File: src/rtl/fetch_pkg.sv
// Shared types and constants for the instruction-fetch stage.
package fetch_pkg;

  localparam int unsigned PC_W    = 16;
  localparam int unsigned INSTR_W = 16;
  localparam int unsigned OPC_W   = 5;

  localparam logic [OPC_W-1:0]   OPC_HALT    = 5'b00000;
  localparam logic [INSTR_W-1:0] DEFAULT_NOP = 16'h0800;

  typedef enum logic [1:0] {
    FETCH = 2'd0,
    WAIT  = 2'd1,
    DROP  = 2'd2,
    HALT  = 2'd3
  } fetchState_t;

  typedef struct packed {
    logic [INSTR_W-1:0] instr;
    logic [PC_W-1:0]    plusTwo;
  } ifidEntry_t;

  function automatic logic isHaltOp(input logic [INSTR_W-1:0] instr);
    return instr[INSTR_W-1 -: OPC_W] == OPC_HALT;
  endfunction

endpackage

File: src/rtl/fetch_holdbuf.sv
// One-entry instruction/PC hold buffer: catches a response that lands during a stall.
module fetch_holdbuf
  import fetch_pkg::*;
(
  input  logic       clk,
  input  logic       rst,
  input  logic       load,
  input  logic       drain,
  input  logic       flush,
  input  ifidEntry_t loadEntry,
  output logic       bufValid,
  output ifidEntry_t bufEntry
);

  // Flush wins over load so a wrong-path response never survives a redirect.
  always_ff @(posedge clk) begin
    if (!rst) begin
      bufValid <= 1'b0;
      bufEntry <= '0;
    end else if (flush) begin
      bufValid <= 1'b0;
    end else if (load) begin
      bufValid <= 1'b1;
      bufEntry <= loadEntry;
    end else if (drain) begin
      bufValid <= 1'b0;
    end
  end

endmodule

File: src/rtl/fetch_stage.sv
// Instruction-fetch stage: PC, memory handshake FSM, wrong-path squash and IF/ID register.
// Optional fetch error checking is enabled by defining FETCH_ERR_CHECK_EN.
module fetch_stage
  import fetch_pkg::*;
#(
  parameter logic [PC_W-1:0]    RESET_PC  = 16'h0000,
  parameter logic [INSTR_W-1:0] NOP_INSTR = DEFAULT_NOP
)(
  input  logic               clk,
  input  logic               rst,
  input  logic               stall,
  input  logic               redirect,
  input  logic [PC_W-1:0]    redirectPC,
  output logic               imemReq,
  output logic [PC_W-1:0]    imemAddr,
  input  logic               imemDone,
  input  logic [INSTR_W-1:0] imemData,
  output logic [INSTR_W-1:0] currInstruct,
  output logic [PC_W-1:0]    plusTwoPC,
  output logic               instrValid,
  output logic               halted,
  output logic               err
);

  fetchState_t       state;
  logic [PC_W-1:0]   pc;
  logic [PC_W-1:0]   pcPlusTwo;
  logic              bufValid;
  ifidEntry_t        bufEntry;
  ifidEntry_t        respEntry;
  logic              reqActive;
  logic              complete;
  logic              bufLoad;
  logic              bufDrain;

  assign pcPlusTwo = pc + PC_W'(2);
  assign reqActive = (state == FETCH) && !redirect && !bufValid;
  assign imemReq   = rst && reqActive;
  assign imemAddr  = pc;
  assign halted    = (state == HALT);

  // A response is accepted only for a live request; redirect discards it.
  assign complete  = imemDone && !redirect &&
                     (((state == FETCH) && !bufValid) || (state == WAIT));
  assign respEntry = '{instr: imemData, plusTwo: pcPlusTwo};
  assign bufLoad   = complete && stall;
  assign bufDrain  = bufValid && !stall && !redirect;

  fetch_holdbuf u_holdbuf (
    .clk       (clk),
    .rst       (rst),
    .load      (bufLoad),
    .drain     (bufDrain),
    .flush     (redirect),
    .loadEntry (respEntry),
    .bufValid  (bufValid),
    .bufEntry  (bufEntry)
  );

  always_ff @(posedge clk) begin
    if (!rst) begin
      state        <= FETCH;
      pc           <= RESET_PC;
      currInstruct <= NOP_INSTR;
      plusTwoPC    <= '0;
      instrValid   <= 1'b0;
    end else if (redirect) begin
      // An outstanding request with no response yet must be drained in DROP.
      pc           <= redirectPC;
      currInstruct <= NOP_INSTR;
      plusTwoPC    <= '0;
      instrValid   <= 1'b0;
      state        <= (((state == WAIT) || (state == DROP)) && !imemDone) ? DROP : FETCH;
    end else begin
      if (complete) begin
        pc    <= pcPlusTwo;
        state <= isHaltOp(imemData) ? HALT : FETCH;
      end else if ((state == FETCH) && reqActive) begin
        state <= WAIT;
      end else if ((state == DROP) && imemDone) begin
        state <= FETCH;
      end

      if (!stall) begin
        if (complete) begin
          currInstruct <= imemData;
          plusTwoPC    <= pcPlusTwo;
          instrValid   <= 1'b1;
        end else if (bufValid) begin
          currInstruct <= bufEntry.instr;
          plusTwoPC    <= bufEntry.plusTwo;
          instrValid   <= 1'b1;
        end else begin
          currInstruct <= NOP_INSTR;
          plusTwoPC    <= '0;
          instrValid   <= 1'b0;
        end
      end
    end
  end

`ifdef FETCH_ERR_CHECK_EN
  logic errQ;
  logic dataUnknown;

  assign dataUnknown = ((^imemData) === 1'bx) || ((^imemData) === 1'bz);

  // Sticky until reset: misaligned jump target or undriven instruction bus.
  always_ff @(posedge clk) begin
    if (!rst) begin
      errQ <= 1'b0;
    end else if ((redirect && redirectPC[0]) || (imemDone && dataUnknown)) begin
      errQ <= 1'b1;
    end
  end

  assign err = errQ;
`else
  assign err = 1'b0;
`endif

endmodule
File: config.mk
export PLATFORM = asap7
export DESIGN_NAME = fetch_stage
export DESIGN_NICKNAME = d
export VERILOG_FILES = /design/src/rtl/fetch_pkg.sv /design/src/rtl/fetch_holdbuf.sv /design/src/rtl/fetch_stage.sv
export SDC_FILE = /design/constraint.sdc
export NUM_CORES = 1
export LEC_CHECK = 0
export BUFFER_PORTS_ARGS = -buffer_cell BUFx4_ASAP7_75t_R
export CORE_MARGIN = 1
export CORE_UTILIZATION = 51
export CORNER = TC
export DETAILED_ROUTE_END_ITERATION = 8
export PLACE_DENSITY_LB_ADDON = 0.2
export SYNTH_ARGS = -nofsm -noshare
export SYNTH_HDL_FRONTEND = slang
export SYNTH_SLANG_ARGS = --single-unit
File: constraint.sdc
# times in ps, capacitances in fF
create_clock -name clk -period 285 [get_ports clk]
set_input_delay 14.25 -clock clk [delete_from_list [all_inputs] [get_ports clk]]
set_output_delay 14.25 -clock clk [all_outputs]
set_load 10 [all_outputs]
==> out/metrics.cfg, run 1 <==
[cts]
clockRootBuffer = BUFx4
cts_buffer_depth = 2
cts.clk_slew.worst_paths_ps = 27
cts_made_buffers = 9
h-tree-depth = 3
cts.sinks = 84
tritoncts = built
clk_latency_ps = 65

[sta]
fmax_mhz = 3560
period_share_pct = 98.5
finClkSkew_ps = 5.10
period_needed_ps = 281
rsz0062_at_grt = false
final_hold_viol_count = 0
setup_viol = 0
slew_headroom_pct = 68.2
drv_slew = 0
worst_slew_pin_slew_ps = 102
fin_ws_ps = 4.28

[place]
pre_cts_ws_ps = 3.88
place_inst = 656
io_buffers = 87
hpwl_um = 914
place_congestion = 0.535
place_area_um2 = 72.2

[detailed_routing]
dr.pass1.iters = 4
drc = 0
vias = 4854
drt_wl_total_mm = 1.30
ant_nets = 0
drtIter0Drc = 151
wl_per_cell_um = 1.88
vias_per_cell = 6.98

[status]
status = finished, final reports clean

[worst_setup_path]
critPathArrivalTime_ps = 340
end_kind = flip-flop
critPathMaxFanout = 9
cpPeakStageDelay_ps = 73
crit_chain = OR5x2 -> OR4x1 -> XNOR2x1 -> AO221x1 -> OA211x2
worstPathRequired_ps = 344
critPathBufInv = 0
cp_slowest_cell = OR5x2
cp_top_family = simple AND/OR/NAND/NOR gates
start_kind = flip-flop
critPathKind = flip-flop to flip-flop

[floorplanning]
rows = 40
dieWidth_um = 13.0
die_h_um = 13.0
coreArea_um2 = 118
io_pins = 89
fp.dieArea_um2 = 169
start_util_pct = 52.2

[synth]
ys_ff_latch = 84
synth_ff_type = DFFHQNx1
yosysWarnings = 1
syn_nets = 543
synth_top_cell_by_area = DFFHQNx1
yosysSeqAreaShare_pct = 39.7
synthArstFlopShare_pct = 0
synth_area_leaders = DFFHQNx1, OA211x2, OR3x1, INVx1, AND2x2
synth_area_um2 = 61.7
yosysTopAreaCellShare_pct = 39.7
synthDistinctLibCells = 29
post_synth_inst_count = 506
syn_area_per_cell_um2 = 0.122

[pwr]
cellPowerDensity_nw_per_um2 = 10700
p_switching_w = 0.000224
peakVddDrop_v = 0.00588
pwr-share-seq_pct = 45.9
switching_share_pct = 27.6
p_comb_share_pct = 21.7
p_leak_nw = 74.6
intPower_w = 0.000588
p_clk_share_pct = 32.3

[cells_and_area]
stdcell_count = 695
layout-drive-gt1-share_pct = 45.0
diodes = 0
syn2layout_area_growth_pct = 23.5
design.final.nets = 647
design_area_um2 = 76.2

[global_routing]
grt_pass1_wl_mm = 2.14
globalRouteOverflowTotal = 0
grt_pass1_vias = 4526
grt_max_degree = 37
grtUsageTotal_pct = 9.73

[run]
cap_violations = 0

[min_path]
hp-class = input pin to flip-flop

flip-flops by register name, indices dropped and copies added, names as in the netlist:
signal              flops
currInstruct           16
instrValid              1
imemAddr               16
state                   2
u_holdbuf.bufValid      1
u_holdbuf.bufEntry     32
plusTwoPC              16
stage by stage:
step,hold slack (ps),total power (W),util (%),setup TNS [ps]
6_report,5.44,0.000813,64.4,0
3_5_place_dp,49.5,0.000559,61.0,0
4_1_cts,0.995,0.000813,64.1,0
5_1_grt,2.28,0.000834,64.4,0
2_1_floorplan,21.1,0.000516,-,-1.84
3_3_place_gp,48.6,0.000558,61.0,0
area by class of cell:
type	count	area (um2)
fillers	637	42.2
multi-input cells	291	30.2
flip-flops and latches	84	24.5
repair buffers	136	13.2
inverters	87	3.82
well taps	80	2.33
clock buffers	15	2.11
clock inverters	1	0.0729
tie cells	1	0.0437
kinds of logic after synthesis:
| logic type | after synthesis | synth area share (%) |
|---|---|---|
| and+or+nand+nor | 143 | 20.6 |
| AOI/OAI and AO/OA | 136 | 24.9 |
| buffers and inverters | 130 | 11.5 |
| DFF | 84 | 39.7 |
| xor gates and xnor gates | 12 | 3.23 |
| other | 1 | 0.0708 |
cells in the mapped netlist, drive strengths merged (2+ instances only):
master and count:
INV 87, OA211 60, NOR2 4, OR5 3
XNOR2 10, AO32 8, AO21 28, OR2 5
OA21 15, BUF 43, AOI21 3, AO221 12
OR4 2, NAND2 12, XOR2 2, AND3 32
DFFHQN 84, AND2 33, OR3 50, OAI21 7
repair_timing:
| item | in CTS | in global routing |
|---|---|---|
| setup endpoints to repair | 1 | 9 |
| gates resized for setup | 1 | 2 |
| pin swaps | 0 | 1 |
| hold buffers | 20 | 1 |
| setup buffers | 0 | 2 |
| hold endpoints to repair | 18 | 1 |
worst paths after layout:
| kind | from | end | slack, ps | cells after the start |
|---|---|---|---|---|
| setup / recovery | imemAddr[1]$_SDFFE_PN0P_ | plusTwoPC[11]$_SDFFE_PP0N_ | 4 | 5 |
| hold / removal | redirectPC[1] | imemAddr[1]$_SDFFE_PN0P_ | 5 | 4 |
| setup reg to reg | imemAddr[1]$_SDFFE_PN0P_ | plusTwoPC[11]$_SDFFE_PP0N_ | 4 | 5 |
| hold reg to reg | currInstruct[11]$_SDFFE_PP1N_ | currInstruct[11]$_SDFFE_PP1N_ | 70 | 2 |
worst min-delay path, cell delays in order:
cell    delay, ps
BUFx4          21
AND2x2         18
AO21x1         16
AND2x2         18
placed cells by master (no fill, tap or decap), types with 8 or more instances in the layout:
cell      count
OR3x1        50
AO21x1       28
AND3x1       32
DFFHQNx1     84
BUFx4        96
NAND2x1      10
BUFx2        23
AO221x1      12
OA21x2       15
INVx1        86
AND2x2       33
AO32x1        8
OA211x2      60
BUFx3        23
power by group through the flow:
stage / clock, W / sequential, W / combinational [W]
2_1_floorplan: 0 / 0.000388 / 0.000127
3_3_place_gp: 0 / 0.000388 / 0.000170
3_5_place_dp: 0 / 0.000388 / 0.000171
4_1_cts: 0.000263 / 0.000374 / 0.000176
5_1_grt: 0.000276 / 0.000374 / 0.000184
6_report: 0.000263 / 0.000374 / 0.000177
per-layer routing:
layer / wire length (um) / global-route usage (%) / vias up
M2: 480 / 22.3 / 2538
M6: 0 / 0 / 0
M4: 148 / 3.28 / 58
M7: 0 / 0 / -
M3: 632 / 19.3 / 332
M1: - / - / 1926
M5: 42 / 2.69 / 0
No activity file was read; power rests on OpenSTA's default activity.
==> inputs of run 2 (changes only) <==
clock period = 250 ps   (was 285 ps; I/O delays follow)
==> run 2 against run 1 <==
Net effect:
- the flow now finishes with violations (setup timing)
- design area up 4.1%
- combinational power up 23%
- count of clock-buffer cells in the layout unchanged
- critical path type unchanged
- largest power group unchanged
==> out/metrics.cfg, run 2 (same netlist as run 1, synthesis figures left out) <==
[status]
status = complete, but fails checks
violations = setup timing

[sta]
period_needed_ps = 279  ; -1.37 ps
setup_viol = 66  ; +66
fin_ws_ps = -29.4  ; -33.6 ps
drv_slew = 0  ; unchanged
worst_slew_pin_slew_ps = 76.9  ; -24.7 ps
fmax_mhz = 3580  ; +0.49%
final_hold_viol_count = 0  ; unchanged
period_share_pct = 112  ; +13 points
finClkSkew_ps = 3.76  ; -1.35 ps
holdWs_ps = 3.99  ; -1.45 ps
rsz0062_at_grt = true
setup_tns_ps = -714  ; -714 ps
slew_headroom_pct = 76.0  ; +7.7 points

[cts]
tritoncts = built
cts_buffer_depth = 2  ; unchanged
h-tree-depth = 3  ; unchanged
cts_made_buffers = 9  ; unchanged
clockRootBuffer = BUFx4
cts.clk_slew.worst_paths_ps = 25  ; -2 ps
clk_latency_ps = 64  ; about the same
cts.sinks = 84  ; unchanged

[place]
place_area_um2 = 74.1  ; +2.6%
place_congestion = 0.540  ; +1.0%
io_buffers = 87  ; unchanged
hpwl_um = 940  ; +2.9%

[detailed_routing]
drc = 0  ; unchanged
drtIter0Drc = 128  ; -15%
vias = 5092  ; +4.9%
ant_nets = 0  ; unchanged
vias_per_cell = 7.13  ; +2.1%
dr.pass1.iters = 4  ; unchanged
wl_per_cell_um = 1.95  ; +4.1%
drt_wl_total_mm = 1.39  ; +6.9%

[worst_setup_path]
start_kind = flip-flop
critPathMaxFanout = 8  ; -1
end_kind = flip-flop
critPathArrivalTime_ps = 339  ; about the same
worstPathRequired_ps = 310  ; -34 ps
critPathKind = flip-flop to flip-flop

[min_path]
hp-class = input pin to flip-flop

[pwr]
fin_total_pwr_w = 0.000888  ; +9.3%
p_leak_nw = 81.1  ; +8.8%
cellPowerDensity_nw_per_um2 = 11200  ; +5.0%
peakVddDrop_v = 0.00676  ; +15%

[run]
cap_violations = 0  ; unchanged

[global_routing]
globalRouteOverflowTotal = 0  ; unchanged
grtUsageTotal_pct = 9.83  ; +0.10 points
grt_pass1_vias = 4643  ; +2.6%
grt_max_degree = 55  ; +49%
grt_pass1_wl_mm = 2.15  ; +0.61%

[floorplanning]
dieWidth_um = 13.0  ; unchanged
io_pins = 89  ; unchanged
fp.dieArea_um2 = 169  ; unchanged
rows = 40  ; unchanged
start_util_pct = 52.2  ; unchanged
coreArea_um2 = 118  ; unchanged
die_h_um = 13.0  ; unchanged

[cells_and_area]
final_util_pct = 67.0  ; +2.6 points
design.final.nets = 667  ; +3.1%
final_cell_mix = BUFx4, INVx1, DFFHQNx1
layout_commonest_cell = BUFx4
top_register = u_holdbuf.bufEntry
layout-drive-gt1-share_pct = 47.0  ; +2.0 points
syn2layout_area_growth_pct = 28.5
design_area_um2 = 79.4  ; +4.1%
diodes = 0  ; unchanged
largest_reg_flops = 32  ; unchanged
fillers = 624  ; -2.0%

[run 2: cell types whose count changed in the layout (fill, tap and decap cells not counted), sizes merged]
cell	before	now
BUF	151	171
INV	88	87
[run 2: routing by layer]
layer	up-vias	global-route usage (%)	wire length (um)
M1	1965	-	-
M2	2682	22.4	508
M3	384	19.5	673
M4	61	2.82	166
M5	0	3.39	46
M6	0	0	0
M7	-	0	0
[run 2: power breakdown]
group          switching [W]  internal (W)  total, W
clock network       0.000130      0.000114  0.000245
logic               0.000117      0.000101  0.000218
registers         0.00000822      0.000417  0.000426
[run 2: timing repair]
action | CTS | global route
setup endpoints to repair | 26 | 49
pin swaps | 10 | 55
resized for setup | 2 | 34
hold endpoints to repair | 16 | 0
hold buffers | 16 | 0
cloned | 0 | 3
setup buffers | 0 | 6
[run 2: final timing paths]
check             depth (start not counted)                          start                            end  slack [ps]
setup / recovery                          5       imemAddr[5]$_SDFFE_PN0P_     plusTwoPC[11]$_SDFFE_PP0N_         -29
hold / removal                            3                  redirectPC[4]       imemAddr[4]$_SDFFE_PN0P_           4
setup reg to reg                          5       imemAddr[5]$_SDFFE_PN0P_     plusTwoPC[11]$_SDFFE_PP0N_         -29
hold reg to reg                           2  currInstruct[11]$_SDFFE_PP1N_  currInstruct[11]$_SDFFE_PP1N_          70
[run 2: final cells by class]
cell class                      count  area, um2  area share [%]
Multi-Input combinational cell    291       31.1            39.2
Sequential cell                    84       24.5            30.9
Timing Repair Buffer              156       15.9            20.0
Inverter                           87       3.83            4.83
Tap cell                           80       2.33            2.94
Clock buffer                       15       1.66            2.09
Tie cell                            1     0.0437          0.0551
[run 2: metrics by stage]
stage | std cells | setup slack, ps
final | 714 | -29.4
after global routing | 714 | -35.1
after CTS | 705 | -27.2
after detailed placement | 674 | -29.8
after global placement | 674 | -22.8
after floorplan | 506 | -36.8
[run 2: critical path, stage by stage, from the launching register on]
cell and delay [ps]:
DFFHQNx1 56, OR5x2 73, OR4x1 51, XNOR2x1 27, AO221x1 31, OA211x2 35
